`src/rtl/coproc_cmd_sequencer.sv`:
```
// Command sequencer for the vector coprocessor: decodes UART command bytes, streams vector
// payloads into the A/B memories and owns the op code. Optional watchdog: define WDOG_EN.
module coproc_cmd_sequencer #(
    parameter int N_ELEM      = 1024,
    parameter int ADDR_W      = 10,
    parameter int TIMEOUT_CYC = 100_000_000
) (
    input  logic              clk,
    input  logic              rst,
    input  logic [7:0]        rx_data,
    input  logic              rx_ready,
    input  logic              op_finished,
    output logic              wr_en,
    output logic              wr_sel,
    output logic [ADDR_W-1:0] wr_addr,
    output logic [7:0]        wr_data,
    output logic [7:0]        op,
    output logic              busy,
    output logic              load_done,
    output logic              cmd_done,
    output logic              cmd_err
);

    typedef enum logic [1:0] {IDLE, LOAD, EXEC, DONE} state_t;

    localparam logic [7:0] CMD_WR_A  = 8'd1;
    localparam logic [7:0] CMD_WR_B  = 8'd2;
    localparam logic [7:0] CMD_RD_A  = 8'd99;
    localparam logic [7:0] CMD_RD_B  = 8'd100;
    localparam logic [7:0] CMD_SUM   = 8'd101;
    localparam logic [7:0] CMD_AVG   = 8'd102;
    localparam logic [7:0] CMD_MAN   = 8'd103;
    localparam logic [ADDR_W-1:0] LAST_ADDR = ADDR_W'(N_ELEM - 1);

    state_t            state_q, state_d;
    logic [7:0]        op_q, op_d;
    logic              wr_en_q, wr_en_d;
    logic              wr_sel_q, wr_sel_d;
    logic [ADDR_W-1:0] wr_addr_q, wr_addr_d;
    logic [7:0]        wr_data_q, wr_data_d;
    logic [ADDR_W-1:0] count_q, count_d;
    logic              busy_q, busy_d;
    logic              load_done_q, load_done_d;
    logic              cmd_done_q, cmd_done_d;
    logic              cmd_err_q, cmd_err_d;

`ifdef WDOG_EN
    localparam int WDOG_W = $clog2(TIMEOUT_CYC + 1);
    localparam logic [WDOG_W-1:0] WDOG_LAST = WDOG_W'(TIMEOUT_CYC - 1);
    logic [WDOG_W-1:0] wdog_q, wdog_d;
    logic              wdog_expired;
    assign wdog_expired = (wdog_q == WDOG_LAST);
`endif

    always_comb begin
        state_d     = state_q;
        op_d        = op_q;
        wr_en_d     = 1'b0;
        wr_sel_d    = wr_sel_q;
        wr_addr_d   = wr_addr_q;
        wr_data_d   = wr_data_q;
        count_d     = count_q;
        load_done_d = 1'b0;
        cmd_done_d  = 1'b0;
        cmd_err_d   = 1'b0;
`ifdef WDOG_EN
        wdog_d      = wdog_q;
`endif
        case (state_q)
            IDLE: begin
                if (rx_ready) begin
                    case (rx_data)
                        CMD_WR_A, CMD_WR_B: begin
                            state_d  = LOAD;
                            wr_sel_d = (rx_data == CMD_WR_B);
                            count_d  = '0;
`ifdef WDOG_EN
                            wdog_d   = '0;
`endif
                        end
                        CMD_RD_A, CMD_RD_B, CMD_SUM, CMD_AVG, CMD_MAN: begin
                            state_d = EXEC;
                            op_d    = rx_data;
`ifdef WDOG_EN
                            wdog_d  = '0;
`endif
                        end
                        default: cmd_err_d = 1'b1;
                    endcase
                end
            end
            LOAD: begin
                if (rx_ready) begin
                    wr_en_d   = 1'b1;
                    wr_data_d = rx_data;
                    wr_addr_d = count_q;
`ifdef WDOG_EN
                    wdog_d    = '0;
`endif
                    // Last element: the count parks at the final address instead of wrapping.
                    if (count_q == LAST_ADDR) begin
                        load_done_d = 1'b1;
                        state_d     = IDLE;
                    end else begin
                        count_d = count_q + 1'b1;
                    end
                end
`ifdef WDOG_EN
                else if (wdog_expired) begin
                    cmd_err_d = 1'b1;
                    op_d      = 8'd0;
                    state_d   = IDLE;
                end else begin
                    wdog_d = wdog_q + 1'b1;
                end
`endif
            end
            EXEC: begin
                if (rx_ready) begin
                    cmd_err_d = 1'b1;
                end
                if (op_finished) begin
                    op_d       = 8'd0;
                    cmd_done_d = 1'b1;
                    state_d    = DONE;
                end
`ifdef WDOG_EN
                else if (wdog_expired) begin
                    cmd_err_d = 1'b1;
                    op_d      = 8'd0;
                    state_d   = IDLE;
                end else begin
                    wdog_d = wdog_q + 1'b1;
                end
`endif
            end
            DONE: begin
                state_d = IDLE;
                if (rx_ready) begin
                    cmd_err_d = 1'b1;
                end
            end
            default: state_d = IDLE;
        endcase
        busy_d = (state_d != IDLE);
    end

    always_ff @(posedge clk) begin
        if (rst) begin
            state_q     <= IDLE;
            op_q        <= 8'd0;
            wr_en_q     <= 1'b0;
            wr_sel_q    <= 1'b0;
            wr_addr_q   <= '0;
            wr_data_q   <= 8'd0;
            count_q     <= '0;
            busy_q      <= 1'b0;
            load_done_q <= 1'b0;
            cmd_done_q  <= 1'b0;
            cmd_err_q   <= 1'b0;
`ifdef WDOG_EN
            wdog_q      <= '0;
`endif
        end else begin
            state_q     <= state_d;
            op_q        <= op_d;
            wr_en_q     <= wr_en_d;
            wr_sel_q    <= wr_sel_d;
            wr_addr_q   <= wr_addr_d;
            wr_data_q   <= wr_data_d;
            count_q     <= count_d;
            busy_q      <= busy_d;
            load_done_q <= load_done_d;
            cmd_done_q  <= cmd_done_d;
            cmd_err_q   <= cmd_err_d;
`ifdef WDOG_EN
            wdog_q      <= wdog_d;
`endif
        end
    end

    assign wr_en     = wr_en_q;
    assign wr_sel    = wr_sel_q;
    assign wr_addr   = wr_addr_q;
    assign wr_data   = wr_data_q;
    assign op        = op_q;
    assign busy      = busy_q;
    assign load_done = load_done_q;
    assign cmd_done  = cmd_done_q;
    assign cmd_err   = cmd_err_q;

endmodule

```
`config.mk`:
```
export PLATFORM = asap7
export DESIGN_NAME = coproc_cmd_sequencer
export DESIGN_NICKNAME = d
export VERILOG_FILES = /design/src/rtl/coproc_cmd_sequencer.sv
export SDC_FILE = /design/constraint.sdc
export NUM_CORES = 1
export LEC_CHECK = 0
export BUFFER_PORTS_ARGS = -buffer_cell BUFx2_ASAP7_75t_R
export CAP_MARGIN = 20
export CORE_MARGIN = 1.2
export CORE_UTILIZATION = 50
export CORNER = WC
export CTS_CLUSTER_SIZE = 25
export DETAILED_ROUTE_END_ITERATION = 12
export PLACE_DENSITY = 0.76
export SETUP_SLACK_MARGIN = 30.0
export SYNTH_ARGS = -nofsm -noshare
export SYNTH_HDL_FRONTEND = slang
export SYNTH_SLANG_ARGS = --single-unit
```
`constraint.sdc`:
```
# times in ps, capacitances in fF
create_clock -name clk -period 410 [get_ports clk]
set_input_delay 41 -clock clk [delete_from_list [all_inputs] [get_ports clk]]
set_output_delay 41 -clock clk [all_outputs]
set_load 0.5 [all_outputs]
```
After elaboration in Yosys (flattened, before gate mapping)
Index checks and enable logic that the tools add are counted.

operators by class
  add/sub/neg operators = 1
  equal/unequal tests = 17
  mux-type cells = 21
  bitwise operators = 3
  reduce and logical (&&, ||, !) cells = 15

operators by type and width
  kind                                                   count
  equality test 8 x 7 -> 1 bit, second input constant    5
  2-to-1 mux 10 bit                                      4
  2-to-1 mux 8 bit                                       3
  one-hot mux 10 bit (2 select lines)                    1
  one-hot mux 8 bit (2 select lines)                     1
  adder 10 x 1 -> 10 bit, second input constant          1
  equality test 10 bit, second input constant            1
  equality test 8 x 1 -> 1 bit, second input constant    1
  equality test 8 x 2 -> 1 bit, second input constant    1
  2-to-1 mux 2 bit                                       4
  inequality test 2 bit, second input constant           4
  one-hot mux 2 bit (4 select lines)                     1
  OR reduction 2 bit                                     4
  OR reduction 7 bit                                     1
  nonzero test 2 bit                                     3
  2-to-1 mux 1 bit                                       5
  AND reduction 5 bit                                    1
  OR reduction 5 bit                                     1
  equality test 2 bit, second input constant             2
  inequality test 2 x 1 -> 1 bit, second input constant  2
  one-hot mux 2 bit (2 select lines)                     1
  AND reduction 4 bit                                    1
  NOT 1 bit                                              3
  AND reduction 3 bit                                    1
  5 further kinds                                        5

storage, ports and cells
  register bits = 44
  input bits = 12
  output and inout bits = 32
  logic and storage cells = 68

Depth between registers and ports, before layout
Gate-level depths: netlist of run 1.

  depth after elaboration = 6
  mapped depth = 8
  mapped depth without buffers = 4

Worst setup path after synthesis of run 1
OpenSTA, ideal clock, no wires.

  kind = register to register
  start point = register count_q[3]
  end point = register count_q[7]
  setup time = 27.6 ps
  arrival = 373.4 ps
  required time = 382.4 ps
  path slack = 9.1 ps
  stages on the path, launching flop included = 8
  buffers on the path = 3
  period minus slack after synthesis = 400.9 ps
  cells stage by stage = DFFHQNx1 > OR5x1 > BUFx6f > NOR3x1 > BUFx3 > OA21x2 > OA211x2 > BUFx2

between the ends
  longest elaborated chain between the ends = 4
  elaborated cells on any way between the ends = 7
  classes of those cells = add/sub: 1; eq/ne: 2; mux: 3; reduce/logical: 1

RTL lines
  element                              line  RTL
  start, declared                      41    logic [ADDR_W-1:0] count_q, count_d;
  start signal, assigned               171   count_q <= count_d;
  adder 10 x 1 -> 10 bit               105   count_d = count_q + 1'b1;
  2-to-1 mux 10 bit                    101   if (count_q == LAST_ADDR) begin
  2-to-1 mux 10 bit                    93    if (rx_ready) begin
  one-hot mux 10 bit (2 select lines)  69    case (state_q)

Parallel ways exist; a longest one is shown, timed or not. The select of a mux whose other input is x is not followed.
A chain may end at the register's enable or synchronous reset.

Worst setup path after layout of run 1
  start point = register count_q[4]
  end point = register count_q[3]

between the ends
  longest elaborated chain between the ends = 3

RTL lines
  element                                 line
  equality test 10 bit                    101
  inequality test 2 bit (no source line)  -
  AND reduction 5 bit (no source line)    -

Every way passes these cells.

==> results of run 1 <==
-- worst max-delay path, stage by stage, from the launching register on --
cell	delay, ps
DFFHQNx1	90
OR5x2	98
BUFx6f	39
OR3x1	56
AO21x1	40
AOI221x1	25
-- layout make-up --
class	instances	area share
Multi-Input combinational cell	134	0.4058
Sequential cell	44	0.3424
Inverter	45	0.05292
Tap cell	58	0.04514
Clock buffer	8	0.01673
Timing Repair Buffer	68	0.1370
-- final timing paths --
check	cells past startpoint	start	endpoint
worst min-delay path	2	rx_data[0]	wr_data[0]
worst max register to register	5	count_q[4]	count_q[3]
worst min register to register	1	wr_addr[5]	wr_addr[5]
worst max-delay path	5	count_q[4]	count_q[3]
-- logic make-up (layout without fill, tap and decap cells) --
kind of cell,after synthesis,in the layout,share of synthesized area
xor gates and xnor gates,2,2,0.009813
AOI/OAI and AO/OA,50,50,0.1882
buffers and inverters,86,121,0.1574
DFF,44,44,0.3925
and+or+nand+nor,81,82,0.2520
-- registers in the layout, indices dropped and copies added, names as in the netlist --
| name | cells |
|---|---|
| state_q | 2 |
| busy | 1 |
| cmd_done | 1 |
| wr_addr | 10 |
| load_done | 1 |
| cmd_err | 1 |
| wr_data | 8 |
| wr_en | 1 |
| count_q | 10 |
| wr_sel | 1 |
| op | 8 |
-- metal layers --
| layer | vias to the layer above | part of all wire | GRT usage |
|---|---|---|---|
| M1 | 949 | - | - |
| M2 | 1244 | 0.41 | 0.1542 |
| M3 | 144 | 0.45 | 0.1231 |
| M4 | 27 | 0.090 | 0.02375 |
| M5 | 0 | 0.038 | 0.02311 |
| M6 | 0 | 0 | 0 |
| M7 | - | 0 | 0 |
-- synth_stat cells --
master,n
AND2x2,5
AND3x1,6
AND4x1,8
AND4x2,2
AND5x1,4
AO211x2,1
AO21x1,7
AO32x1,4
AOI211x1,5
AOI21x1,1
AOI221x1,1
BUFx2,36
BUFx3,3
BUFx6f,2
DFFHQNx1,44
INVx1,45
NAND2x1,10
NAND3x1,1
NOR2x1,8
NOR3x1,7
OA211x2,24
OA21x2,5
OA31x2,1
OAI21x1,1
OR2x2,7
OR3x1,9
OR4x1,10
OR4x2,2
OR5x1,1
OR5x2,1
XNOR2x2,1
XOR2x2,1
-- repair_timing --
action / CTS / global route
setup endpoints to repair: 11 / 12
hold buffers: 1 / 0
resized for setup: 3 / 2
endpoints found under the hold margin: 1 / 0
pin swaps: 1 / 4
setup buffers: 1 / 2
cloned: 0 / 1
-- metrics by stage --
step                std cells  instance area (um^2)
finish                    357                 37.47
floorplan                 263                 32.72
detailed placement        344                 35.90
global placement          344                 35.90
global route              357                 37.47
CTS                       354                 36.90
-- power groups by stage --
stage               clock network (mW)  registers, mW  logic, mW
floorplan                            0          0.105    0.00672
global placement                     0          0.105     0.0103
detailed placement                   0          0.105     0.0103
CTS                             0.0476          0.101     0.0105
global route                    0.0506          0.101     0.0114
finish                          0.0471          0.101     0.0108
==> flow_summary.toml, run 1 <==
[clock_tree]
cts_made_buffers = 5
cts_tree = "done"
cts.sinks = 44
htree_levels = 2
cts_root_buffer = "BUFx2"
clk_pin_slew_ps = 59
cts_buffer_depth = 2
clock_latency_ps = 81

[routing]
drt_iter0_markers = 39
drtPass1Iterations = 4
wl_m2_um = 249
dr_total_vias = 2364
antenna_left = 0
route.m4.wl_um = 54
routed_wl_um = 601
wl_m3_um = 273
avgViaCountPerCell = 6.622
drcViolationCount = 0
wl_per_cell_um = 1.683

[run_status]
status = "completed"

[cells_and_area]
synthToLayoutAreaGrowth_pct = 14.63
drive_gt1_frac = 0.4381
antenna-diode-count = 0
layout_commonest_cell = "BUFx2"
multiInputGateArea_um2 = 15.21
num-fill-cells = 340
mostFrequentLayoutCells = "BUFx2, INVx1, DFFHQNx1, OA211x2"
final_util = 0.5988
seq_area_um2 = 12.83
final_net_count = 310

[power]
pwr-share-seq = 0.635
totalPowerFinal_uw = 158.4
pwr-share-clk = 0.297
power.leakage_nw = 507.3
p_sw_frac = 0.2309
power_frac_comb = 0.068
p_sw_uw = 36.58
ir_worst_vdd_uv = 1204
p_int_uw = 121.3
powerDensity_nw_per_um2 = 4228

[logic_synthesis]
seq_area_frac_synth = 0.3925
yosysTopAreaCell = "DFFHQNx1"
synth_warnings = 1
avgSynthCellArea_um2 = 0.1243
synth_area_um2 = 32.69
synth_area_leaders = "DFFHQNx1, OA211x2, BUFx2"
yosysUniqueCellTypes = 32
synthCells = 263
synth.ff_latch_count = 44
synth_top_area_frac = 0.3925
synth_nets = 275

[placement]
hpwl_um = 438.5
io_buffers = 43
preCtsSetupSlack_ps = 22.79
globalplace.congestion = 0.5690

[job]
drv_cap = 0

[critical_path]
crit_path_end_kind = "flop"
r2r_slack_ps = 36
cp.arrival_ps = 431
criticalPathCategory = "reg2reg"
crit_path_max_fanout = 6
start_kind = "flop"
worstPathRequired_ps = 466

[timing]
relSlewSlack = 0.4573
whs_ps = 17.07
hold_viol = 0
clock_skew_ps = 8.024
finalCritPeriodShare = 0.9133
period_needed_ps = 374.4
rsz0062_at_grt = "no"
fmax_mhz = 2671
fin_tns_setup_ps = 0
setup-violations-final = 0
setup_slack_ps = 35.56
slew_viol_final = 0
worstMarginPinSlew_ps = 173.6

[floorplan]
start_util = 0.5224
placementRows = 29
die_h_um = 10.49
dieArea_um2 = 109.9
core-area_um2 = 62.58
fp.dieW_um = 10.49
io_pins = 44

[global_routing]
grt_pass1_wl_um = 962
groute.usage.overall = 0.06626
grt_pass1_vias = 2141
grt_overflow = 0
grt_max_degree = 22

[min_path]
hp-class = "in2reg"
Note: power is estimated with default switching activity, not from simulation.
==> run 2: changes to the inputs <==
Settings changed: ABC_AREA from default to 1, CORE_MARGIN 1.2 to 1.
==> flow_summary.toml, run 2 <==
[min_path]
hold_start = "rx_data[4]"
hp-class = "in2reg"
holdPathEnd = "wr_data[4]"
holdPathStages = 3

[floorplan]
die_h_um = 10.26
dieArea_um2 = 105.3
placementRows = 30
fp.dieW_um = 10.26
core-area_um2 = 66.48
start_util = 0.5134
io_pins = 44

[timing]
relSlewSlack = 0.6154
finalCritPeriodShare = 0.9104
rsz0062_at_grt = "yes"
hold_viol = 0
period_needed_ps = 373.3
worstMarginPinSlew_ps = 123.1
fmax_mhz = 2679
slew_viol_final = 0
fin_tns_setup_ps = 0
setup-violations-final = 0
clock_skew_ps = 8.607

[critical_path]
max_stage_delay_ps = 128
path_delay_family = "simple AND/OR/NAND/NOR gates"
crit_buf_inv = 2
cp.arrival_ps = 435
r2r_start = "state_q[1]"
r2r_cells = 7
r2r-end = "op[2]"
slowest_stage = "DFFHQNx1"
crit_path_end_kind = "flop"
worstPathRequired_ps = 472
criticalPathCategory = "reg2reg"
crit_path_max_fanout = 6
r2r_slack_ps = 37
cp_common_cell = "INVx2"
start_kind = "flop"
crit_chain = "AND3x2 > INVx2 > NAND2x1 > INVx2 > NOR2x2 > OAI21x1 > NOR2x1"

[global_routing]
grt_max_degree = 29
grt_pass1_wl_um = 1011
grt_pass1_vias = 2188
grt_overflow = 0
groute.usage.overall = 0.07220

[run_status]
status = "completed"

[routing]
drcViolationCount = 0
avgViaCountPerCell = 5.877
drtPass1Iterations = 2
antenna_left = 0
wl_per_cell_um = 1.531
dr_total_vias = 2345
wl_m2_um = 261
drt_iter0_markers = 100
route.m4.wl_um = 43
routed_wl_um = 611
wl_m3_um = 284

[logic_synthesis]
synthCells = 274
seq_area_frac_synth = 0.3759
yosysTopAreaCell = "DFFHQNx1"
synth.ff_latch_count = 44
synth-main-ff-cell = "DFFHQNx1"
avgSynthCellArea_um2 = 0.1246
synthArstFlopShare = 0
synth_most_common_cell = "INVx1"
synth_area_leaders = "DFFHQNx1, OA21x2, INVx1"
synth_nets = 286
synth_common_cells = "INVx1, DFFHQNx1, OA21x2, NOR2x1, AOI21x1"
yosysUniqueCellTypes = 24
synth_warnings = 1
synth_top_area_frac = 0.3759
synth_area_um2 = 34.13

[placement]
globalplace.congestion = 0.5132
io_buffers = 43
dp_cells = 376
hpwl_um = 451.5

[clock_tree]
cts_buffer_depth = 2
cts_tree = "done"
cts.sinks = 44
htree_levels = 2
clock_latency_ps = 82
cts_made_buffers = 5
cts_root_buffer = "BUFx2"
clk_pin_slew_ps = 61

[cells_and_area]
final_net_count = 352
final_cells = 399
synthToLayoutAreaGrowth_pct = 19.14
mostFrequentLayoutCells = "BUFx2, INVx1, DFFHQNx1, OA21x2, NOR2x1"
antenna-diode-count = 0
drive_gt1_frac = 0.4336
layout_commonest_cell = "BUFx2"

[power]
powerDensity_nw_per_um2 = 3810
ir_worst_vdd_uv = 1037
power.leakage_nw = 555.7

[job]
drv_cap = 0
run 2: cells by family after synthesis:
| logic type | synth area share |
|---|---|
| buffers and inverters | 0.1094 |
| XOR/XNOR | 0.004699 |
| flip-flops | 0.3759 |
| AO/OA/AOI/OAI | 0.2742 |
| AND/OR/NAND/NOR | 0.2358 |
run 2: timing repair:
item                       CTS  global route
pin swaps                    1             3
hold endpoints to repair     8             0
setup buffers                3             6
cloned                       0             0
gates resized for setup      2             5
hold buffers                 8             0
setup endpoints to repair   29            14
run 2: layout make-up:
type,instances,area (um^2)
inverter,58,2.639
sequential,44,12.83
timing repair buffer,70,5.176
multi-input combinational,161,17.83
clock inverter,1,0.07290
clock buffer,5,0.3645
fill,364,25.82
tap,60,1.750
run 2: worst max-delay path by stage:
stage / startpoint / endpoint / slack (ps) / depth (start not counted)
floorplan: count_q[0] / count_q[6] / 37 / 7
global placement: count_q[1] / count_q[6] / 21 / 7
detailed placement: count_q[1] / count_q[6] / 14 / 7
CTS: state_q[0] / op[0] / 26 / 8
global route: state_q[1] / op[2] / 22 / 7
finish: state_q[1] / op[2] / 37 / 7
run 2: worst min-delay path, cell delays in order:
cell and delay (ps):
BUFx2 23, BUFx2 29, OA21x2 35
run 2: per-layer routing:
metal,GRT usage,part of all wire,vias to the layer above
M4,0.01796,0.070,30
M2,0.1707,0.43,1210
M7,0,0,-
M6,0,0,0
M5,0.02453,0.036,0
M3,0.1389,0.46,112
M1,-,-,993
run 2: through the flow:
stage | setup WS, ps | instance area, um^2 | util | total power [mW] | hold WS (ps)
floorplan | 37.16 | 34.13 | - | 0.1134 | 58.14
global placement | 20.56 | 38.65 | 0.5814 | 0.1169 | 78.46
detailed placement | 13.88 | 38.65 | 0.5814 | 0.1169 | 79.10
CTS | 26.28 | 39.95 | 0.6009 | 0.1552 | 12.03
global route | 22.28 | 40.66 | 0.6116 | 0.1594 | 8.024
finish | 36.75 | 40.66 | 0.6116 | 0.1549 | 13.64
run 2: report_power, final:
part,switching [mW],internal (mW)
Combinational,0.00781,0.00526
Clock,0.0302,0.0107
Sequential,0.000272,0.100
